===== src/rtl/flag_pkg.sv =====
// flag_pkg: shared types and constants for the flag painters and the slideshow scheduler
package flag_pkg;
  localparam int CORDW = 10;
  typedef logic [3:0] chan_t;
  typedef struct packed {
    chan_t r;
    chan_t g;
    chan_t b;
  } rgb_t;
  typedef enum logic [1:0] {HOLD, WIPE, PAUSED} show_state_t;
endpackage


===== src/rtl/rise_detect.sv =====
// rise_detect: one-cycle pulse on a rising level; a level already high when reset ends never pulses
module rise_detect (
  input  logic clk_pix,
  input  logic rst_pix_n,
  input  logic in,
  output logic out
);
  logic prev_q, prev_d, arm_q, arm_d;
  // capture the previous level; arm only after the first post-reset sample so a held button is ignored
  always_comb begin
    prev_d = in;
    arm_d  = 1'b1;
  end
  // edge history registers
  always_ff @(posedge clk_pix or negedge rst_pix_n) begin
    if (!rst_pix_n) begin
      prev_q <= 1'b0;
      arm_q  <= 1'b0;
    end else begin
      prev_q <= prev_d;
      arm_q  <= arm_d;
    end
  end
  assign out = arm_q & in & ~prev_q;
endmodule


===== src/rtl/flag_show_sched.sv =====
// flag_show_sched: slideshow scheduler with hold, left-to-right wipe, user advance and pause
module flag_show_sched
  import flag_pkg::*;
#(
  parameter int NFLAGS      = 4,
  parameter int HOLD_FRAMES = 300,
  parameter int WIPE_STEP   = 8,
  parameter int H_RES       = 640
) (
  input  logic                      clk_pix,
  input  logic                      rst_pix_n,
  input  logic [CORDW-1:0]          sx,
  input  logic [CORDW-1:0]          sy,
  input  logic                      de,
  input  logic                      frame,
  input  logic                      btn_next,
  input  logic                      btn_pause,
  input  logic [4*NFLAGS-1:0]       flag_r,
  input  logic [4*NFLAGS-1:0]       flag_g,
  input  logic [4*NFLAGS-1:0]       flag_b,
  output logic [3:0]                paint_r,
  output logic [3:0]                paint_g,
  output logic [3:0]                paint_b,
  output logic [$clog2(NFLAGS)-1:0] flag_sel,
  output logic                      wiping,
  output logic                      paused
);
  localparam int SW  = $clog2(NFLAGS);
  localparam int FCW = $clog2(HOLD_FRAMES) + 1;
  show_state_t     state_q, state_d;
  logic [SW-1:0]    cur_q, cur_d, nxt, pix_sel;
  logic [FCW-1:0]   cnt_q, cnt_d;
  logic [CORDW-1:0] wipe_x_q, wipe_x_d;
  logic             pend_q, pend_d, pend_t;
  rgb_t             paint_q, paint_d;
  rgb_t             pal [2**SW];
  logic             next_evt, pause_evt, wipe_done, expire;
  logic [CORDW:0]   wipe_sum;
  logic             unused_sy;
  assign unused_sy = ^sy;
  rise_detect u_next (.clk_pix(clk_pix), .rst_pix_n(rst_pix_n), .in(btn_next), .out(next_evt));
  rise_detect u_pause (.clk_pix(clk_pix), .rst_pix_n(rst_pix_n), .in(btn_pause), .out(pause_evt));
  for (genvar i = 0; i < 2**SW; i++) begin : g_pal
    if (i < NFLAGS) begin : g_real
      assign pal[i] = '{r: flag_r[4*i +: 4], g: flag_g[4*i +: 4], b: flag_b[4*i +: 4]};
    end else begin : g_pad
      assign pal[i] = '0;
    end
  end
  assign nxt       = (cur_q == SW'(NFLAGS - 1)) ? '0 : cur_q + 1'b1;
  assign wipe_sum  = {1'b0, wipe_x_q} + (CORDW + 1)'(WIPE_STEP);
  assign wipe_done = wipe_sum >= (CORDW + 1)'(H_RES);
  assign expire    = frame && (cnt_q == FCW'(HOLD_FRAMES - 1));
  assign pend_t    = pend_q ^ pause_evt;
  // slideshow sequencing: pause beats advance/expiry in HOLD, a pause during a wipe is deferred
  always_comb begin
    state_d  = state_q;
    cur_d    = cur_q;
    cnt_d    = cnt_q;
    wipe_x_d = wipe_x_q;
    pend_d   = pend_q;
    case (state_q)
      HOLD: begin
        if (pause_evt) state_d = PAUSED;
        else if (next_evt || expire) begin
          state_d  = WIPE;
          wipe_x_d = '0;
          cnt_d    = '0;
        end else if (frame) cnt_d = cnt_q + 1'b1;
      end
      WIPE: begin
        pend_d = pend_t;
        if (frame && wipe_done) begin
          cur_d    = nxt;
          wipe_x_d = '0;
          cnt_d    = '0;
          state_d  = pend_t ? PAUSED : HOLD;
          pend_d   = 1'b0;
        end else if (frame) wipe_x_d = wipe_sum[CORDW-1:0];
      end
      PAUSED: begin
        if (pause_evt) state_d = HOLD;
        else if (next_evt) begin
          cur_d = nxt;
          cnt_d = '0;
        end
      end
      default: state_d = HOLD;
    endcase
  end
  // pixel colour: left of the wipe edge shows the incoming flag, blanking outside the active region
  always_comb begin
    pix_sel = (state_q == WIPE && sx < wipe_x_q) ? nxt : cur_q;
    paint_d = de ? pal[pix_sel] : '0;
  end
  // state and pixel registers
  always_ff @(posedge clk_pix or negedge rst_pix_n) begin
    if (!rst_pix_n) begin
      state_q  <= HOLD;
      cur_q    <= '0;
      cnt_q    <= '0;
      wipe_x_q <= '0;
      pend_q   <= 1'b0;
      paint_q  <= '0;
    end else begin
      state_q  <= state_d;
      cur_q    <= cur_d;
      cnt_q    <= cnt_d;
      wipe_x_q <= wipe_x_d;
      pend_q   <= pend_d;
      paint_q  <= paint_d;
    end
  end
  assign paint_r  = paint_q.r;
  assign paint_g  = paint_q.g;
  assign paint_b  = paint_q.b;
  assign flag_sel = cur_q;
  assign wiping   = state_q == WIPE;
  assign paused   = state_q == PAUSED;
endmodule


===== config.mk =====
export PLATFORM = asap7
export DESIGN_NAME = flag_show_sched
export DESIGN_NICKNAME = d
export VERILOG_FILES = /design/src/rtl/flag_pkg.sv /design/src/rtl/rise_detect.sv /design/src/rtl/flag_show_sched.sv
export SDC_FILE = /design/constraint.sdc
export NUM_CORES = 1
export LEC_CHECK = 0
export BUFFER_PORTS_ARGS = -buffer_cell BUFx2_ASAP7_75t_R
export CAP_MARGIN = 20
export CORE_MARGIN = 3
export CORE_UTILIZATION = 27
export CORNER = BC
export DETAILED_ROUTE_END_ITERATION = 12
export SLEW_MARGIN = 20
export SYNTH_ARGS = -nofsm -noshare
export SYNTH_HDL_FRONTEND = slang
export SYNTH_SLANG_ARGS = --single-unit

===== constraint.sdc =====
# times in ps, capacitances in fF
create_clock -name clk_pix -period 371 [get_ports clk_pix]
set_input_delay 18.55 -clock clk_pix [delete_from_list [all_inputs] [get_ports clk_pix]]
set_output_delay 18.55 -clock clk_pix [all_outputs]
set_load 2 [all_outputs]

After elaboration in Yosys (flattened, before gate mapping)
Index checks and enable logic that the tools add are counted.
{"block": "totals", "word_cells": 79, "in_bits": 74, "reg_bits": 40, "out_inout_bits": 16}
{"block": "op_classes", "n_bitwise": 8, "n_eq_ne": 13, "n_addsub": 3, "reduce_logical": 12, "n_lt_le_gt_ge": 3, "muxes": 29}
{"op": "two-way mux 10 bit", "n": 10}
{"op": "two-way mux 12 bit", "n": 3}
{"op": "case mux 10 bit (3 select lines)", "n": 1}
{"op": "binary-select mux 12 bit (select 2 bit)", "n": 1}
{"op": "two-way mux 2 bit", "n": 10}
{"op": "case mux 10 bit (2 select lines)", "n": 1}
{"op": "adder 10 x 4 -> 11 bit, second input constant", "n": 1}
{"op": ">= comparator 11 x 10 -> 1 bit, second input constant", "n": 1}
{"op": "adder 10 x 1 -> 10 bit, second input constant", "n": 1}
{"op": "equality test 10 x 9 -> 1 bit, second input constant", "n": 1}
{"op": "less-than comparator 10 bit", "n": 1}
{"op": "AND reduction 4 bit", "n": 2}
{"op": "!= test 2 x 1 -> 1 bit, second input constant", "n": 3}
{"op": "!= test 2 bit, second input constant", "n": 3}
{"op": "!= test 3 bit, second input constant", "n": 2}
{"op": "case mux 2 bit (3 select lines)", "n": 1}
{"op": "AND reduction 6 bit", "n": 1}
{"op": "bitwise AND 1 bit", "n": 4}
{"op": "equality test 2 bit, second input constant", "n": 2}
{"op": "case mux 2 bit (2 select lines)", "n": 1}
{"op": "nonzero test 2 bit", "n": 2}
{"op": ">= comparator 3 bit, second input constant", "n": 1}
{"op": "logical AND 1 bit", "n": 3}
{"op": "!= test 3 x 2 -> 1 bit, second input constant", "n": 1}
{"op": "other kinds (10)", "n": 11}

Longest topological paths before layout
Gate-level depths: netlist (run 1).
{"block": "depth", "depth_word": 8, "ltp_mapped": 9, "mapped_depth_nobuf": 6}

Modules after synthesis
A second synthesis (run 1) with hierarchy kept.
{"block": "hier_totals", "hier_cells": 335, "area_unflattened_um2": 42.501}
{"module": "flag_show_sched", "cells_per_inst": 325, "seq_area_each_um2": 12.889, "area_per_inst_um2": 40.576, "instances": 1}
{"module": "rise_detect", "cells_per_inst": 5, "seq_area_each_um2": 0.758, "area_per_inst_um2": 0.962, "instances": 2}

Least setup slack after synthesis (run 1)
OpenSTA, ideal clock, no wires.
{"block": "synth_timing", "path_type": "register to register", "from": "reg wipe_x_q[5]", "to": "reg cnt_q[5]", "path_slack_ps": 132.8, "synth_period_minus_slack_ps": 238.2, "arrival_ps": 223.4, "stages_incl_launch_ff": 9, "n_path_buf": 2, "setup_ps": 14.8, "required_time_ps": 356.2, "cell_sequence": "DFFASRHQNx1 -> OR4x1 -> AOI211x1 -> OAI22x1 -> OR3x1 -> BUFx6f -> BUFx12f -> OAI21x1 -> AND3x2"}
{"block": "synth_via", "elab_chain_len": 5}
{"item": "from (decl)", "line_no": "flag_show_sched.sv:33", "rtl": "logic [CORDW-1:0] wipe_x_q, wipe_x_d;"}
{"item": "from (signal assigned)", "line_no": "flag_show_sched.sv:109", "rtl": "wipe_x_q <= wipe_x_d;"}
{"item": "adder 10 x 4 -> 11 bit", "line_no": "flag_show_sched.sv:51", "rtl": "assign wipe_sum = {1'b0, wipe_x_q} + (CORDW + 1)'(WIPE_STEP);"}
{"item": ">= comparator 11 x 10 -> 1 bit", "line_no": "flag_show_sched.sv:52", "rtl": "assign wipe_done = wipe_sum >= (CORDW + 1)'(H_RES);"}
{"item": "logical AND 1 bit", "line_no": "flag_show_sched.sv:73", "rtl": "if (frame && wipe_done) begin"}
{"item": "!= test 2 x 1 -> 1 bit (no source line)"}
{"item": "AND reduction 6 bit (no source line)"}
{"item": "to (signal assigned)", "line_no": "flag_show_sched.sv:108", "rtl": "cnt_q <= cnt_d;"}
{"item": "to (decl)", "line_no": "flag_show_sched.sv:32", "rtl": "logic [FCW-1:0] cnt_q, cnt_d;"}
Every way passes these cells.
A chain may end at the register's enable or synchronous reset.

Worst setup path after layout (run 1)
{"block": "layout_timing", "from": "reg wipe_x_q[3]", "to": "reg cnt_q[0]"}
The elaborated chain is that of the path after synthesis.

==> impl_metrics.env, run 1 <==
export IMPL_drc=0
export IMPL_crit_path_end_kind="register"
export IMPL_cts_resized=0
export IMPL_syn_to_final_growth_pct=20.22
export IMPL_clkLatencyLatePin_ps=43
export IMPL_gp_congestion=0.5270
export IMPL_place_hpwl_um=920.8
export IMPL_synthSimpleGateAreaFrac_pct=39.17
export IMPL_arrival_ps=318
export IMPL_pwr_density_cell_nw_per_um2=16660
export IMPL_clock_path_buffers=2
export IMPL_grt_setup_unrepaired="false"
export IMPL_start_util_pct=27.80
export IMPL_cap_violations=0
export IMPL_yosys_area_top_type="DFFASRHQNx1"
export IMPL_synth_top_area_share_pct=32.15
export IMPL_timing_slew_headroom_pct=57.22
export IMPL_final_hold_violation_count=0
export IMPL_worst_slew_pin_slew_ps=136.9
export IMPL_cts_tree="done"
export IMPL_synth_compound_area_share_pct=18.15
export IMPL_grt_max_degree=49
export IMPL_fin_setup_tns_ps=0
export IMPL_netlist_top_cells_count="AND3x1, DFFASRHQNx1, OR4x1"
export IMPL_status="complete, no violations"
export IMPL_ir_drop_v=0.002770
export IMPL_synthesis_area_um2=43.62
export IMPL_synth_adder_area_share_pct=0
export IMPL_clk_pin_slew_ps=19
export IMPL_crit_family="simple AND/OR/NAND/NOR gates"
export IMPL_synth_xor_area_share_pct=2.206
export IMPL_dr_pass1_iters=3
export IMPL_num_vias=3712
export IMPL_ctsRootBufferMaster="BUFx4"
export IMPL_h_tree_depth=2
export IMPL_cp_max_fo=17
export IMPL_track_usage_pct=4.023
export IMPL_synthTopCellsByArea="DFFASRHQNx1, AND3x1, OR4x1"
export IMPL_cp_num_buf_inv=0
export IMPL_rows=46
export IMPL_die_y_um=18.71
export IMPL_cellLeakagePower_uw=0.02873
export IMPL_fmax_mhz=3464
export IMPL_wirelength_um=1202
export IMPL_gr_total_overflow=0
export IMPL_critPathMaxStageDelay_ps=62
export IMPL_holdBufCountCts=8
export IMPL_synth_most_common_cell="AND3x1"
export IMPL_synth_seq_cells=37
export IMPL_nNetsFinal=517
export IMPL_cts_setup_buffers=0
export IMPL_drt_iter0_markers=80
export IMPL_drive_gt1_share_pct=34.68
export IMPL_wl_per_cell_um=2.243
export IMPL_viasPerCell=6.925
export IMPL_grt_pass1_vias=3310
export IMPL_min_period_over_period_pct=77.80
export IMPL_pin_count=90
export IMPL_antenna_cells=0
export IMPL_syn_mean_instance_area_um2=0.1272
export IMPL_finalSetupViolations=0
export IMPL_final_antenna_net_count=0
export IMPL_cts_sinks=37
export IMPL_min_period_ps=288.6
export IMPL_critPathRequiredTime_ps=400
export IMPL_slew_viol_final=0
export IMPL_ys_async_sr_fraction_pct=100.0
export IMPL_cp_slowest_cell="OR3x1"
export IMPL_p_total_uw=873.9
export IMPL_grt_pass1_wl_um=1790
export IMPL_cp_start_kind="register"
export IMPL_die_area_um2=350.1
export IMPL_ys_warn_count=1
export IMPL_synthDistinctLibCells=36
export IMPL_path_cells="OR4x1 -> AOI211x1 -> OAI22x1 -> OR3x1 -> XOR2x2 -> AND2x2"
export IMPL_synthFlopType="DFFASRHQNx1"
export IMPL_die_w_um=18.71
export IMPL_synth_comb_area_leader="simple AND/OR/NAND/NOR gates"
export IMPL_io_buffers=76
export IMPL_hp_class="in2async"
export IMPL_ys_seq_area_share_pct=32.15
export IMPL_coreArea_um2=156.9
export IMPL_crit_type="reg2reg"
export IMPL_cts_buffers=5
export IMPL_skew_ps=2.811
export IMPL_syn_inst=343
==> sequential cells by signal, summed over array words and instances (netlist names) <==
| register | flops |
|---|---|
| wipe_x_q | 7 |
| paint_b | 4 |
| flag_sel | 2 |
| u_pause.arm_q | 1 |
| cnt_q | 10 |
| paint_r | 4 |
| u_next.prev_q | 1 |
| paint_g | 4 |
| state_q | 2 |
| pend_q | 1 |
| u_pause.prev_q | 1 |
==> cells in the final DEF (no fill, tap or decap), drive strengths merged, types with 8 or more instances in the layout <==
cell type  synthesis  layout
OR4               28      28
BUF               28      90
NAND2             10      10
OR3               11      11
OR2                9       9
OAI21             12      12
INV               25      27
TIEHI              1      38
DFFASRHQN         37      37
AND3             102     102
AND2              11      11
OA211              8       8
OA21              16      16
==> per-stage QoR <==
step	utilization [%]	area [µm²]	setup slack [ps]	hold slack, ps	std cells
2_1_floorplan	-	45.24	132.8	1.647	380
3_3_place_gp	32.48	50.97	91.53	20.99	520
3_5_place_dp	32.48	50.97	89.57	21.14	520
4_1_cts	33.42	52.44	84.94	6.320	536
5_1_grt	33.42	52.44	74.51	6.027	536
6_report	33.42	52.44	82.35	4.952	536
==> routing by layer <==
layer,GRT usage (%),up-vias,wire [µm]
M1,-,1416,-
M4,2.089,41,138
M3,6.827,223,491
M5,2.186,0,100
M2,8.788,2032,472
M7,0,-,0
M6,0,0,0
==> cell families (layout without fill, tap and decap cells) <==
family / count (synthesis) / in the layout
xor gates and xnor gates: 6 / 6
AOI/OAI and AO/OA: 60 / 60
DFF: 37 / 37
buffers and inverters: 53 / 117
and+or+nand+nor: 186 / 186
other: 1 / 38
==> power by group <==
group          internal, µW  switching [µW]  total (µW)
logic                   253             262         515
clock network          53.2            54.9         108
registers               194            57.3         251
==> worst register-to-register path, delay by kind of cell (launching register included) <==
family	cells	stage delay, ps
AO/OA/AOI/OAI	2	53
AND/OR/NAND/NOR	3	118
XOR/XNOR	1	44
flip-flops	1	61
==> final timing paths <==
kind / start / to / slack [ps] / cells after the start
setup / recovery: wipe_x_q[3] / cnt_q[0] / 82 / 6
setup reg to reg: wipe_x_q[3] / cnt_q[0] / 82 / 6
min in group clk_pix: frame / wipe_x_q[9] / 8 / 3
hold / removal: rst_pix_n / u_pause.arm_q / 5 / 2
max in group asynchronous: rst_pix_n / paint_g[2] / 335 / 2
hold reg to reg: pend_q / pend_q / 43 / 1
==> cell type report <==
class / count / area, µm²
fillers: 771 / 104.5
multi-input cells: 252 / 25.97
flip-flops and latches: 37 / 14.03
repair buffers: 84 / 6.124
well taps: 92 / 2.683
tie cells: 38 / 1.662
inverters: 25 / 1.094
clock buffers: 6 / 0.7436
clock inverters: 2 / 0.1458
(Power assumes the default switching activity.)
==> run 2: changes to the inputs <==
==> constraint.sdc (replaced) <==
# times in ps, capacitances in fF
create_clock -name clk_pix -period 250 [get_ports clk_pix]
set_input_delay 12.5 -clock clk_pix [delete_from_list [all_inputs] [get_ports clk_pix]]
set_output_delay 12.5 -clock clk_pix [all_outputs]
set_load 2 [all_outputs]
==> run 2 against run 1 <==
Against the previous run: the run now ends with negative hold slack unresolved; final area grew 3.5%; flip-flop and latch count is the same; critical path depth grew 1; via count grew 0.24%; clock power grew 70%; largest power group unchanged; fmax grew 22%; global-route usage is essentially flat; cell count grew 3.2%; routed wire length is essentially flat; die area is the same.
==> impl_metrics.env, run 2 (synthesis results as in run 1) <==
export IMPL_timing_slew_headroom_pct=55.61
export IMPL_cellLeakagePower_uw=0.03104
export IMPL_grt_setup_unrepaired="false"
export IMPL_skew_ps=3.146
export IMPL_gr_total_overflow=0
export IMPL_multi_input_area_um2=25.97
export IMPL_dr_pass1_iters=3
export IMPL_pwr_density_cell_nw_per_um2=25280
export IMPL_gp_congestion=0.5272
export IMPL_nNetsFinal=534
export IMPL_die_y_um=18.71
export IMPL_start_util_pct=27.80
export IMPL_slew_viol_final=0
export IMPL_cts_tree="done"
export IMPL_grt_pass1_wl_um=1795
export IMPL_placed_area_um2=52.63
export IMPL_die_area_um2=350.1
export IMPL_num_vias=3721
export IMPL_cp_max_fo=34
export IMPL_wl_m2_um=469
export IMPL_final_hold_violation_count=3
export IMPL_hold_ws_ps=-1.011
export IMPL_layout_cells_most_common="AND3x1"
export IMPL_drive_gt1_share_pct=37.09
export IMPL_crit_type="reg2reg"
export IMPL_status="complete, but fails checks"
export IMPL_critPathRequiredTime_ps=289
export IMPL_clk_pin_slew_ps=19
export IMPL_cap_violations=0
export IMPL_m3_length_um=486
export IMPL_fin_setup_tns_ps=0
export IMPL_fin_cells=553
export IMPL_violations="negative hold slack"
export IMPL_track_usage_pct=4.029
export IMPL_arrival_ps=275
export IMPL_grt_pass1_vias=3463
export IMPL_antenna_cells=0
export IMPL_clkLatencyLatePin_ps=43
export IMPL_cts_setup_buffers=0
export IMPL_pre_cts_ws_ps=19.15
export IMPL_fillers=790
export IMPL_rows=46
export IMPL_min_period_over_period_pct=94.44
export IMPL_ctsRootBufferMaster="BUFx4"
export IMPL_largest_register="cnt_q"
export IMPL_cts_resized=0
export IMPL_wl_per_cell_um=2.172
export IMPL_final_cell_mix="AND3x1, BUFx2, TIEHIx1, DFFASRHQNx1, OR4x1"
export IMPL_viasPerCell=6.729
export IMPL_final_cell_area_um2=54.28
export IMPL_cts_buffers=5
export IMPL_clock_path_buffers=2
export IMPL_drc=0
export IMPL_setup_slack_ps=13.90
export IMPL_drt_iter0_markers=82
export IMPL_largest_register_ffs=10
export IMPL_die_w_um=18.71
export IMPL_h_tree_depth=2
export IMPL_fmax_mhz=4235
export IMPL_hp_class="in2async"
export IMPL_dp_cells=537
export IMPL_worst_slew_pin_slew_ps=142.0
export IMPL_wirelength_um=1201
export IMPL_min_period_ps=236.1
export IMPL_place_hpwl_um=958.7
export IMPL_coreArea_um2=156.9
export IMPL_crit_path_end_kind="register"
export IMPL_reg_top3="cnt_q x10, wipe_x_q x7"
export IMPL_cts_sinks=37
export IMPL_io_buffers=76
export IMPL_pin_count=90
export IMPL_final_antenna_net_count=0
export IMPL_register_area_um2=14.03
export IMPL_finalSetupViolations=0
export IMPL_syn_to_final_growth_pct=24.43
export IMPL_cp_start_kind="register"
export IMPL_wl_m4_um=135
export IMPL_holdBufCountCts=8
export IMPL_grt_max_degree=38
export IMPL_ir_drop_v=0.004413
==> run 2: changes by cell type in the layout (fill, tap and decap cells not counted), sizes merged <==
cell  change
BUF      +18
INV       -1
==> run 2: cell type report <==
class	count	area share [%]
Multi-Input combinational cell	252	47.84
Sequential cell	37	25.84
Timing Repair Buffer	101	14.34
Tap cell	92	4.942
Tie cell	38	3.062
Inverter	25	2.015
Clock buffer	7	1.800
Clock inverter	1	0.1612
==> run 2: routing by layer <==
metal | up-vias | part of all wire, % | track usage, %
M5 | 4 | 9.0 | 2.278
M1 | 1450 | - | -
M3 | 218 | 40 | 6.921
M6 | 0 | 0 | 0
M2 | 1999 | 39 | 8.591
M7 | - | 0 | 0
M4 | 50 | 11 | 2.134
==> run 2: critical path, cell delays in order (launching register included) <==
cell	delay [ps]
DFFASRHQNx1	65
XNOR2x2	35
OR3x1	22
OA31x2	20
BUFx6f	20
AND3x1	18
OR4x1	28
OA21x2	17
==> run 2: path summary, 6_finish.rpt <==
kind / start / to / slack (ps) / cells past startpoint
setup / recovery: wipe_x_q[8] / paint_b[2] / 14 / 7
hold / removal: rst_pix_n / u_pause.prev_q / -1 / 2
setup reg to reg: wipe_x_q[8] / paint_b[2] / 14 / 7
hold reg to reg: pend_q / pend_q / 44 / 1
max in group asynchronous: rst_pix_n / paint_g[2] / 221 / 2
min in group clk_pix: frame / wipe_x_q[6] / 3 / 3
==> run 2: through the flow <==
| step | total power (µW) | util [%] |
|---|---|---|
| 3_3_place_gp | 1184 | 33.54 |
| 6_report | 1372 | 34.59 |
| 3_5_place_dp | 1197 | 33.54 |
| 2_1_floorplan | 1076 | - |
| 4_1_cts | 1384 | 34.59 |
| 5_1_grt | 1433 | 34.59 |
==> run 2: where the power goes <==
part	switching (µW)	internal, µW
combinational	430	417
sequential	54.3	287
clock	80.2	104
